`src/rtl/iq_envelope_detector_if.sv`:
```
// I/Q sample streams in, envelope magnitude and FIFO status out.
interface iq_envelope_detector_if #(
    parameter int unsigned DATA_W     = 16,
    parameter int unsigned FIFO_DEPTH = 4
);
    localparam int unsigned LW = $clog2(FIFO_DEPTH) + 1;

    logic [DATA_W-1:0] real_in;
    logic              real_valid;
    logic [DATA_W-1:0] hilbert_in;
    logic              hilbert_valid;
    logic              flush;
    logic [DATA_W-1:0] mag_out;
    logic              mag_valid;
    logic [1:0]        overflow;
    logic [LW-1:0]     i_level;
    logic [LW-1:0]     q_level;

    modport master (
        output real_in, real_valid, hilbert_in, hilbert_valid, flush,
        input  mag_out, mag_valid, overflow, i_level, q_level
    );

    modport slave (
        input  real_in, real_valid, hilbert_in, hilbert_valid, flush,
        output mag_out, mag_valid, overflow, i_level, q_level
    );
endinterface

```
`src/rtl/iq_envelope_detector.sv`:
```
// Pairs I/Q samples through skew FIFOs, reduces each pair to a saturated magnitude
// (L1 or alpha-max-beta-min) and optionally decimates the result stream.
module iq_envelope_detector #(
    parameter int unsigned DATA_W     = 16,
    parameter int unsigned FIFO_DEPTH = 4,
    parameter int unsigned MAG_MODE   = 0,
    parameter int unsigned DECIM      = 1
) (
    input logic                   clk,
    input logic                   rst,
    iq_envelope_detector_if.slave bus
);
    localparam int unsigned AW = $clog2(FIFO_DEPTH);
    localparam int unsigned LW = AW + 1;
    localparam int unsigned CW = (DECIM > 1) ? $clog2(DECIM) : 1;
    localparam logic [DATA_W:0] SAT_MAX = {2'b00, {(DATA_W-1){1'b1}}};

    logic [DATA_W-1:0] mem_q    [2][FIFO_DEPTH];
    logic [AW-1:0]     wr_ptr_q [2];
    logic [AW-1:0]     rd_ptr_q [2];
    logic [LW-1:0]     cnt_q    [2];
    logic [DATA_W-1:0] wr_data  [2];
    logic [1:0]        wr_req, accept, drop, nonempty;
    logic [1:0]        ovf_q;
    logic              pop;

    logic              s1_vld_q, s2_vld_q, mag_valid_q;
    logic [DATA_W-1:0] s1_i_q, s1_q_q, s1_max, s1_min, sat, mag_q;
    logic [DATA_W:0]   comb, s2_q;
    logic [CW-1:0]     dec_cnt_q;
    logic              emit;

    function automatic logic [DATA_W-1:0] abs_val(input logic [DATA_W-1:0] x);
        // Most-negative input becomes 2^(DATA_W-1) as an unsigned value, no wrap.
        return x[DATA_W-1] ? (~x + DATA_W'(1)) : x;
    endfunction

    always_comb begin
        wr_req     = {bus.hilbert_valid, bus.real_valid};
        wr_data[0] = bus.real_in;
        wr_data[1] = bus.hilbert_in;
        nonempty   = '0;
        accept     = '0;
        drop       = '0;
        for (int s = 0; s < 2; s++) begin
            nonempty[s] = (cnt_q[s] != '0);
        end
        pop = &nonempty;
        for (int s = 0; s < 2; s++) begin
            // A full FIFO that pops this cycle still has room for the write.
            accept[s] = wr_req[s] && ((cnt_q[s] != LW'(FIFO_DEPTH)) || pop);
            drop[s]   = wr_req[s] && !accept[s];
        end
    end

    always_ff @(posedge clk) begin
        if (rst || bus.flush) begin
            for (int s = 0; s < 2; s++) begin
                wr_ptr_q[s] <= '0;
                rd_ptr_q[s] <= '0;
                cnt_q[s]    <= '0;
            end
        end else begin
            for (int s = 0; s < 2; s++) begin
                if (accept[s]) begin
                    mem_q[s][wr_ptr_q[s]] <= wr_data[s];
                    wr_ptr_q[s]           <= wr_ptr_q[s] + AW'(1);
                end
                if (pop) rd_ptr_q[s] <= rd_ptr_q[s] + AW'(1);
                cnt_q[s] <= cnt_q[s] + LW'(accept[s]) - LW'(pop);
            end
        end
    end

    always_ff @(posedge clk) begin
        if (rst) begin
            ovf_q <= '0;
        end else if (!bus.flush) begin
            ovf_q <= ovf_q | drop;
        end
    end

    always_comb begin
        s1_max = (s1_i_q >= s1_q_q) ? s1_i_q : s1_q_q;
        s1_min = (s1_i_q >= s1_q_q) ? s1_q_q : s1_i_q;
        if (MAG_MODE == 0) begin
            comb = {1'b0, s1_i_q} + {1'b0, s1_q_q};
        end else begin
            comb = {1'b0, s1_max} + {3'b000, s1_min[DATA_W-1:2]}
                 + {4'b0000, s1_min[DATA_W-1:3]};
        end
        sat  = (s2_q > SAT_MAX) ? SAT_MAX[DATA_W-1:0] : s2_q[DATA_W-1:0];
        emit = s2_vld_q && (dec_cnt_q == CW'(DECIM - 1));
    end

    always_ff @(posedge clk) begin
        if (rst || bus.flush) begin
            s1_vld_q    <= 1'b0;
            s2_vld_q    <= 1'b0;
            mag_valid_q <= 1'b0;
            dec_cnt_q   <= '0;
        end else begin
            s1_vld_q <= pop;
            if (pop) begin
                s1_i_q <= abs_val(mem_q[0][rd_ptr_q[0]]);
                s1_q_q <= abs_val(mem_q[1][rd_ptr_q[1]]);
            end
            s2_vld_q <= s1_vld_q;
            if (s1_vld_q) s2_q <= comb;
            mag_valid_q <= emit;
            if (s2_vld_q) dec_cnt_q <= emit ? '0 : dec_cnt_q + CW'(1);
        end
    end

    // Output value holds across flush and across decimated-away samples.
    always_ff @(posedge clk) begin
        if (rst) begin
            mag_q <= '0;
        end else if (!bus.flush && emit) begin
            mag_q <= sat;
        end
    end

    assign bus.mag_out   = mag_q;
    assign bus.mag_valid = mag_valid_q;
    assign bus.overflow  = ovf_q;
    assign bus.i_level   = cnt_q[0];
    assign bus.q_level   = cnt_q[1];
endmodule

```
`src/flat_wrapper.sv`:
```
// flat-port wrapper written by rule: the top's interface ports become plain ports
module iq_envelope_detector_flat 
#(
    parameter int unsigned DATA_W     = 16,
    parameter int unsigned FIFO_DEPTH = 4,
    parameter int unsigned MAG_MODE   = 0,
    parameter int unsigned DECIM      = 1
)
  (clk, rst, bus_real_in, bus_real_valid, bus_hilbert_in, bus_hilbert_valid, bus_flush, bus_mag_out, bus_mag_valid, bus_overflow, bus_i_level, bus_q_level);
  iq_envelope_detector_if #(.DATA_W(DATA_W), .FIFO_DEPTH(FIFO_DEPTH)) bus_i ();
  input logic clk;
  input logic rst;
  input wire logic [$bits(bus_i.real_in)-1:0] bus_real_in;
  input wire logic [$bits(bus_i.real_valid)-1:0] bus_real_valid;
  input wire logic [$bits(bus_i.hilbert_in)-1:0] bus_hilbert_in;
  input wire logic [$bits(bus_i.hilbert_valid)-1:0] bus_hilbert_valid;
  input wire logic [$bits(bus_i.flush)-1:0] bus_flush;
  output wire logic [$bits(bus_i.mag_out)-1:0] bus_mag_out;
  output wire logic [$bits(bus_i.mag_valid)-1:0] bus_mag_valid;
  output wire logic [$bits(bus_i.overflow)-1:0] bus_overflow;
  output wire logic [$bits(bus_i.i_level)-1:0] bus_i_level;
  output wire logic [$bits(bus_i.q_level)-1:0] bus_q_level;
  assign bus_i.real_in = bus_real_in;
  assign bus_i.real_valid = bus_real_valid;
  assign bus_i.hilbert_in = bus_hilbert_in;
  assign bus_i.hilbert_valid = bus_hilbert_valid;
  assign bus_i.flush = bus_flush;
  assign bus_mag_out = bus_i.mag_out;
  assign bus_mag_valid = bus_i.mag_valid;
  assign bus_overflow = bus_i.overflow;
  assign bus_i_level = bus_i.i_level;
  assign bus_q_level = bus_i.q_level;
  iq_envelope_detector #(.DATA_W(DATA_W), .FIFO_DEPTH(FIFO_DEPTH), .MAG_MODE(MAG_MODE), .DECIM(DECIM)) u_core (.clk(clk), .rst(rst), .bus(bus_i));
endmodule
```
`config.mk`:
```
export PLATFORM = ihp-sg13g2
export DESIGN_NAME = iq_envelope_detector_flat
export DESIGN_NICKNAME = d
export VERILOG_FILES = /design/src/rtl/iq_envelope_detector_if.sv /design/src/rtl/iq_envelope_detector.sv /design/src/flat_wrapper.sv
export SDC_FILE = /design/constraint.sdc
export NUM_CORES = 1
export LEC_CHECK = 0
export ABC_AREA = 1
export BUFFER_PORTS_ARGS = -buffer_cell sg13g2_buf_2
export CAP_MARGIN = 20
export CORE_MARGIN = 25
export CORE_UTILIZATION = 35
export DETAILED_ROUTE_END_ITERATION = 10
export PLACE_DENSITY = 0.49
export SYNTH_ARGS = -nofsm -noshare
export SYNTH_HDL_FRONTEND = slang
export SYNTH_SLANG_ARGS = --single-unit
```
`constraint.sdc`:
```
create_clock -name clk -period 5.5 [get_ports clk]
set_input_delay 1.1 -clock clk [delete_from_list [all_inputs] [get_ports clk]]
set_output_delay 1.1 -clock clk [all_outputs]
set_load 0.05 [all_outputs]
```
Word level (Yosys, flattened, before mapping)
Memory sizes are Yosys's and may differ from the RTL's.
Cells that the tools add are included.
W data, S select, Z words.
{ "word_totals": {"word_cells": 104, "mem_bits_rw": 142, "in_bits": 37, "out_inout_bits": 25, "regBits": 71, "n_memories": 4} }
{ "op_classes": {"bitwise_logic": 15, "muxes": 34, "n_addsub": 12, "n_eq_ne": 2, "reduce_logical": 19, "n_lt_le_gt_ge": 7} }
{ "memory_table": {"columns": ["name", "words", "width", "rd", "rd_clocked_by_memory_dff", "wr", "line_no", "text"], "rows": [
  ["u_core.mem_q", 2, 64, 2, 0, 2, "iq_envelope_detector.sv:18", "logic [DATA_W-1:0] mem_q [2][FIFO_DEPTH];"],
  ["u_core.cnt_q", 2, 3, 2, 0, 2, "iq_envelope_detector.sv:21", "logic [LW-1:0] cnt_q [2];"],
  ["u_core.rd_ptr_q", 2, 2, 2, 0, 2, "iq_envelope_detector.sv:20", "logic [AW-1:0] rd_ptr_q [2];"],
  ["u_core.wr_ptr_q", 2, 2, 2, 0, 2, "iq_envelope_detector.sv:19", "logic [AW-1:0] wr_ptr_q [2];"]
]} }
{ "op_table": {"columns": ["cell", "count"], "rows": [
  ["$mux W64", 2],
  ["$mux W16", 7],
  ["$bmux W16 S2", 2],
  ["$demux W16 S2", 2],
  ["$add A16 B1 Y16 const B", 2],
  ["$not A16 Y16", 2],
  ["$mux W15", 2],
  ["$add A16 B16 Y17", 1],
  ["$gt A17 B15 Y1 const B", 1],
  ["$mux W1", 13],
  ["$ge A3 B3 Y1 const B", 4],
  ["$not A2 Y3", 4],
  ["$add A2 B1 Y2 const B", 4],
  ["$logic_and A1 B1 Y1", 8],
  ["$mux W2", 4],
  ["$add A3 B1 Y3", 2],
  ["$lt A3 B1 Y1 const B", 2],
  ["$mux W3", 2],
  ["$ne A3 B3 Y1 const B", 2],
  ["$or A1 B1 Y1", 6],
  ["$reduce_bool A3 Y1", 2],
  ["$sub A3 B1 Y3", 2],
  ["$reduce_and A2 Y1", 2],
  ["$logic_not A1 Y1", 3],
  ["other kinds (5)", 8]
]} }

Longest topological paths before layout
Gate-level depths: netlist of the first run.
An unclocked memory read counts as a cell.
{ "logic_depth": {"depth_word": 9, "ltp_mapped": 20, "depth_no_buf": 20} }

Worst setup path before layout of the first run
OpenSTA, ideal clock, no wires.
{ "synth_timing": {"kind": "input port to flip-flop", "from": "in rst", "to": "reg u_core.s1_i_q[1]", "t_required_ns": 5.376, "arrival_time_ns": 1.984, "cell_stages": 9, "setup_slack_ns": 3.392, "n_path_buf": 4, "setup_ns": 0.124, "path_cell_list": "buf_1 > nor2_1 > inv_1 > buf_1 > nor2_1 > buf_2 > buf_1 > nor2_1 > a21oi_1"} }
{ "synth_via": {"elab_chain_len": 3} }
{ "synth_lines": {"columns": ["item", "line_no", "text"], "rows": [
  ["from (decl)", "flat_wrapper.sv:12", "input logic rst;"],
  ["$logic_or A1 B1 Y1", "iq_envelope_detector.sv:97", "if (rst || bus.flush) begin"],
  ["$not A1 Y1 (no line)", null, null],
  ["$reduce_and A3 Y1 (no line)", null, null],
  ["to (signal assigned)", "iq_envelope_detector.sv:105", "s1_i_q <= abs_val(mem_q[0][rd_ptr_q[0]]);"],
  ["to (decl)", "iq_envelope_detector.sv:28", "logic [DATA_W-1:0] s1_i_q, s1_q_q, s1_max, s1_min, sat, mag_q;"]
]} }
No other way between the ends.
A chain may end at the register's enable or synchronous reset.

==> out/qor.csv, run 1 <==
stage,metric,value,unit
run_status,status,"complete, no violations",
worst_setup_path,r2r_setup_slack,3.21,ns
pwr,pwr-share-comb,12.5,%
global_routing,grt_pass1_vias,8503,
routing,vias_per_cell,5.26,
synthesis,synth_cell_types,29,
floorplan,die_h,283,microns
worst_setup_path,cp.required,5.67,ns
cts,post_cts_resize_count,0,
synthesis,synthFlopType,dfrbpq_1,
pwr,swShare,20.0,%
synthesis,synth_most_common_cell,nand2_1,
worst_setup_path,slowest_delay,0.29,ns
worst_setup_path,reg2reg_depth,20,
place,pre_cts_ws,2.40,ns
global_routing,overflow,0,
cts,cts_root_buffer,buf_8,
place,postPlaceCellArea,0.0210,sq mm
sta,drv_fanout,0,
sta,worst_slew_pin_slew,0.344,ns
synthesis,ys_top_cells_by_area,"dfrbpq_1, nand2_1, o21ai_1, a21oi_1, nor2_1",
layout,n_antenna_cell,0,
sta,timing.hold.ws,0.284,ns
synthesis,synth_commonest_cells,"nand2_1, dfrbpq_1, o21ai_1",
routing,wl_per_cell,21.7,microns
floorplan,die_w,283,microns
sta,setup_ws,2.78,ns
place,gp_congestion,0.484,
floorplan,rows,61,
synthesis,ys_warn_count,1,
layout,area_growth,17.8,%
min_path,min_from,u_core.mem_q[0][44],
synthesis,syn_area_per_cell,15.5,sq um
worst_setup_path,cp-startpoint,rst,
floorplan,core,0.0537,sq mm
cts,cts_sinks,212,
sta,setup-tns-final,0,ns
job,max_cap_violations,0,
cts,cts_setup_buffers,0,
worst_setup_path,r2r_start,u_core.rd_ptr_q[0][2],
routing,wirelength,33.6,mm
sta,final_max_slew_viol_count,0,
layout,fin_nets,1587,
pwr,pwr-share-clk,29.6,%
routing,initialDrtViolationCount,220,
sta,min_period_over_period,49.5,%
floorplan,initial_core_util,35.5,%
cts,cts_made_buffers,32,
sta,hold_viol_final,0,
cts,clk_pin_slew,0.03,ns
pwr,p_leak,2.04,uW
routing,drt_first_pass_iters,4,
global_routing,grt_usage,5.55,%
place,hpwl,26.4,mm
floorplan,die-area,0.0802,sq mm
layout,design_area,0.0224,sq mm
global_routing,grt_first_pass_wirelength,53.6,mm
global_routing,antenna_found_initial,0,
synthesis,syn_inst,1229,
worst_setup_path,crit_type,in2reg,
worst_setup_path,cp_max_fo,8,
min_path,hold_path_class,reg2reg,
pwr,power_per_cell_area,190,mW/mm^2
sta,setup_viol,0,
worst_setup_path,worstPathCellList,buf_2 -> nor2_1 -> inv_1 -> buf_1 -> nor2_1 -> nand2_1 -> inv_1 -> nand2_1 -> buf_1 -> buf_1 -> buf_1 -> o21ai_1,
global_routing,grt_max_degree,9,
routing,wl_metal2,17.1,mm
routing,metal4_length,239,microns
cts,clock_path_buffers,3,
routing,vias,8155,
worst_setup_path,end_kind,register,
pwr,p_sw,849,uW
layout,layout-drive-gt1-share,7.61,%
pwr,ir_drop,2.51,mV
worst_setup_path,reg2reg_to,u_core.s1_q_q[14],
pwr,seqPwrFrac,57.9,%
worst_setup_path,start_kind,input port,
sta,max_freq,0.367,GHz
worst_setup_path,crit_top_cell,buf_1,
routing,ant_nets,0,
synthesis,yosysTopAreaCell,dfrbpq_1,
routing,drc,0,
sta,finClkSkew,0.0101,ns
sta,rsz0062_at_grt,no,
synthesis,synth_top_area_share,54.5,%
synthesis,synth_seq_cells,212,
routing,metal3_length,16.3,mm
place,port_buffers,60,
synthesis,netlist_area,0.0190,sq mm
cts,htreeDepth,2,
worst_setup_path,cp.arrival,2.90,ns
sta,slew_headroom,86.3,%
cts,cts_tree,done,
pwr,p_int,3400,uW
floorplan,io_pins,62,
worst_setup_path,slowest_stage,nor2_1,
min_path,hold_path_depth,2,
min_path,min_to,u_core.mem_q[0][44],
sta,period_needed,2.72,ns
synthesis,yosysSeqAreaShare,54.5,%
floorplan,nWellTaps,0,
cts,insertion_delay,0.31,ns
cts,cts_hold_buf,0,
-- stage by stage --
stage	total power, uW	instances	util [%]
after floorplan	2880	1440	-
after global placement	3010	1516	39.2
after detailed placement	3020	1516	39.2
after CTS	4290	1550	41.8
after global routing	4440	1550	41.8
final	4250	1550	41.8
-- per-layer routing --
metal / vias to the layer above / track usage, % / part of all wire, %
Metal1: 4582 / - / -
Metal2: 3530 / 12.5 / 51
Metal3: 43 / 9.90 / 48
Metal4: 0 / 0 / 0.71
Metal5: - / 0 / 0
-- power groups by stage --
stage | logic [uW] | clock network [uW] | registers (uW)
finish | 532 | 1260 | 2460
global route | 616 | 1340 | 2480
floorplan | 432 | 0 | 2450
CTS | 539 | 1280 | 2470
detailed placement | 536 | 0 | 2480
global placement | 527 | 0 | 2480
-- kinds of logic after synthesis --
group	synth area share, %
xor gates and xnor gates	2.97
and+or+nand+nor	20.3
AOI/OAI and AO/OA	15.1
muxes	0.210
buffers and inverters	6.75
DFF	54.5
other	0.0762
-- critical path: cells and delay by family --
family,cells,cell delay (ns)
AOI/OAI and AO/OA,1,0.10
and+or+nand+nor,4,0.69
buffers and inverters,7,0.99
-- cells in the final DEF, fill, tap and decap left out --
master | Yosys | routed
a21o_1 | 26 | 26
nand3b_1 | 1 | 1
nor2_1 | 107 | 107
and2_1 | 1 | 1
nand3_1 | 41 | 41
nor2b_2 | 8 | 8
xor2_1 | 21 | 21
buf_8 | 7 | 5
nor3_1 | 47 | 47
mux2_2 | 2 | 2
a21oi_1 | 113 | 113
buf_16 | 2 | 28
tielo | 1 | 1
nand2_1 | 260 | 260
buf_2 | 5 | 60
xnor2_1 | 18 | 18
a22oi_1 | 3 | 3
o21ai_1 | 161 | 161
a21oi_2 | 2 | 2
nand2b_2 | 4 | 4
inv_4 | 0 | 1
or2_1 | 4 | 4
nor2b_1 | 12 | 12
buf_1 | 54 | 84
inv_2 | 6 | 6
inv_1 | 101 | 101
tiehi | 1 | 212
nand2b_1 | 7 | 7
nand2_2 | 2 | 2
dfrbpq_1 | 212 | 212
-- cell type report --
class                           count  area [sq um]
Clock buffer                       33          1390
Clock inverter                      1          10.9
Fill cell                        3400         31200
Inverter                          107           593
Multi-Input combinational cell    840          7360
Sequential cell                   212         10400
Tie cell                          213          1550
Timing Repair Buffer              144          1150
-- worst max-delay path by stage --
stage                     slack [ns]                  end
after floorplan                 3.39     u_core.s1_i_q[1]
after global placement          2.43  u_core.mem_q[0][23]
after detailed placement        2.40  u_core.mem_q[0][24]
after CTS                       2.72  u_core.mem_q[0][24]
after global routing            2.46  u_core.mem_q[0][24]
final                           2.78  u_core.mem_q[0][24]
-- registers in the layout (all words and copies together), names as in the netlist --
register,count
u_core.wr_ptr_q,4
u_core.bus.mag_out,15
u_core.s1_q_q,16
u_core.s1_vld_q,1
u_core.rd_ptr_q,4
u_core.bus.overflow,2
u_core.mem_q,128
u_core.s1_i_q,16
u_core.cnt_q,6
u_core.bus.mag_valid,1
u_core.s2_vld_q,1
u_core.dec_cnt_q,1
u_core.s2_q,17
Note: power is estimated with default switching activity, not from simulation.
==> run 2: changes to the inputs <==
--- a/config.mk
+++ b/config.mk
@@ -11,7 +11,7 @@
 export CORE_MARGIN = 25
 export CORE_UTILIZATION = 35
 export DETAILED_ROUTE_END_ITERATION = 10
-export PLACE_DENSITY = 0.49
+export PLACE_DENSITY = 0.51
 export SYNTH_ARGS = -nofsm -noshare
 export SYNTH_HDL_FRONTEND = slang
 export SYNTH_SLANG_ARGS = --single-unit
==> constraint.sdc (replaced) <==
create_clock -name clk -period 2.4 [get_ports clk]
set_input_delay 0.48 -clock clk [delete_from_list [all_inputs] [get_ports clk]]
set_output_delay 0.48 -clock clk [all_outputs]
set_load 0.05 [all_outputs]
==> out/qor.csv, run 2 (synthesized netlist as in run 1, its figures left out) <==
stage,metric,value,unit,change
layout,largest_register_ffs,128,,unchanged
sta,finClkSkew,0.00811,ns,-0.00199 ns
worst_setup_path,start_kind,register,,
floorplan,core,0.0537,sq mm,unchanged
pwr,p_sw,1960,uW,+130%
sta,rsz0062_at_grt,no,,
pwr,pwr-share-comb,12.5,%,about the same
global_routing,grt_pass1_vias,8614,,+1.3%
routing,drc,0,,unchanged
layout,final_cell_mix,"nand2_1, dfrbpq_1, tiehi",,
worst_setup_path,crit_top_cell,nor2b_2,,
routing,vias_per_cell,5.26,,about the same
place,pre_cts_ws,0.296,ns,-2.11 ns
routing,vias,8239,,+1.0%
cts,cts_setup_buffers,0,,unchanged
floorplan,die_h,283,microns,unchanged
global_routing,grt_first_pass_wirelength,54.6,mm,+1.9%
layout,layout_commonest_cell,nand2_1,,
cts,clk_pin_slew,0.03,ns,about the same
floorplan,die_w,283,microns,unchanged
place,postPlaceCellArea,0.0212,sq mm,+0.68%
run_status,status,"complete, no violations",,
routing,drt_first_pass_iters,4,,unchanged
sta,final_max_slew_viol_count,0,,unchanged
floorplan,nWellTaps,0,,unchanged
pwr,pwr-share-clk,29.5,%,about the same
sta,setup_ws,0.323,ns,-2.45 ns
sta,setup-tns-final,0,ns,unchanged
sta,max_freq,0.481,GHz,
job,max_cap_violations,0,,unchanged
routing,initialDrtViolationCount,246,,+12%
pwr,power_per_cell_area,432,mW/mm^2,+130%
sta,worst_slew_pin_slew,0.394,ns,+0.0503 ns
worst_setup_path,cp.required,2.58,ns,-3.09 ns
pwr,p_leak,2.03,uW,-0.48%
floorplan,initial_core_util,35.5,%,unchanged
routing,wirelength,34.7,mm,+3.1%
min_path,hold_path_depth,1,,-1
floorplan,die-area,0.0802,sq mm,unchanged
sta,period_needed,2.08,ns,
cts,clock_path_buffers,3,,unchanged
worst_setup_path,slowest_stage,dfrbpq_1,,
sta,drv_fanout,0,,unchanged
layout,layout-drive-gt1-share,8.04,%,+0.43 points
place,hpwl,27.0,mm,+2.6%
sta,setup_viol,0,,unchanged
worst_setup_path,worstPathCellList,buf_1 -> a21o_1 -> o21ai_1 -> nand3_1 -> nor2b_2 -> nand3_1 -> nand2b_2 -> nand2b_2 -> nor2b_2 -> nand2_2 -> nor2b_2 -> inv_2 -> nor2b_2 -> nand3_1 -> inv_2 -> o21ai_1 -> a21oi_2,,
cts,cts_hold_buf,0,,unchanged
cts,cts_root_buffer,buf_8,,
place,gp_congestion,0.483,,-0.17%
cts,htreeDepth,2,,unchanged
pwr,swShare,20.0,%,+0.073 points
sta,hold_viol_final,0,,unchanged
global_routing,grt_usage,5.70,%,+0.15 points
layout,fin_nets,1604,,+1.1%
pwr,p_int,7800,uW,+130%
global_routing,overflow,0,,unchanged
cts,post_cts_resize_count,0,,unchanged
floorplan,io_pins,62,,unchanged
worst_setup_path,reg2reg_depth,17,,-15%
cts,insertion_delay,0.30,ns,about the same
sta,min_period_over_period,86.5,%,
layout,n_antenna_cell,0,,unchanged
cts,cts_sinks,212,,unchanged
pwr,seqPwrFrac,58.0,%,about the same
global_routing,antenna_found_initial,0,,unchanged
worst_setup_path,slowest_delay,0.22,ns,-0.07 ns
routing,ant_nets,0,,unchanged
worst_setup_path,cp.arrival,2.26,ns,-0.64 ns
worst_setup_path,crit_type,reg2reg,,
layout,area_growth,18.6,%,
layout,design_area,0.0226,sq mm,+0.64%
routing,wl_per_cell,22.1,microns,+2.0%
cts,cts_made_buffers,32,,unchanged
min_path,hold_path_class,reg2reg,,
pwr,ir_drop,10.3,mV,+310%
place,port_buffers,60,,unchanged
sta,slew_headroom,84.3,%,-2.0 points
floorplan,rows,61,,unchanged
worst_setup_path,cp_max_fo,8,,unchanged
worst_setup_path,end_kind,register,,
cts,cts_tree,done,,
global_routing,grt_max_degree,9,,unchanged
-- run 2: changes by cell type in the layout (fill, tap and decap cells not counted), sizes merged --
cell,delta
buf,+17
-- run 2: power by group through the flow --
stage / Combinational [uW] / Sequential [uW] / Clock, uW
after floorplan: 991 / 5610 / 0
after global placement: 1210 / 5700 / 0
after detailed placement: 1230 / 5710 / 0
after CTS: 1230 / 5670 / 2930
after global routing: 1410 / 5710 / 3070
final: 1220 / 5650 / 2880
-- run 2: metal layers --
metal | track usage [%] | wire (microns)
Metal2 | 12.8 | 17700
Metal5 | 0 | 41
Metal3 | 10.2 | 16800
Metal4 | 0 | 127
-- run 2: area by class of cell --
class                   count  area (sq um)
clock buffers              33          1390
clock inverters             1          10.9
fillers                  3387         31100
inverters                 107           593
multi-input cells         840          7360
flip-flops and latches    212         10400
tie cells                 213          1550
repair buffers            161          1300
-- run 2: final timing paths --
kind                                       startpoint                 to  slack, ns
worst max-delay path            u_core.rd_ptr_q[0][3]  u_core.s1_q_q[14]       0.32
worst min register to register        u_core.s2_vld_q   u_core.dec_cnt_q       0.25
worst min-delay path                  u_core.s2_vld_q   u_core.dec_cnt_q       0.25
worst max register to register  u_core.rd_ptr_q[0][3]  u_core.s1_q_q[14]       0.32
-- run 2: worst max-delay path: cells and delay by family, from the launching register on --
kind                   cells  cell delay [ns]
buffers and inverters      3             0.28
AND/OR/NAND/NOR           10             1.01
flip-flops                 1             0.22
AO/OA/AOI/OAI              4             0.44
-- run 2: through the flow --
stage / cells / total power (uW) / util (%) / hold WS [ns]
2_1_floorplan: 1440 / 6600 / - / 0.236
3_3_place_gp: 1533 / 6910 / 39.5 / 0.248
3_5_place_dp: 1533 / 6930 / 39.5 / 0.244
4_1_cts: 1567 / 9830 / 42.1 / 0.251
5_1_grt: 1567 / 10200 / 42.1 / 0.266
6_report: 1567 / 9750 / 42.1 / 0.250
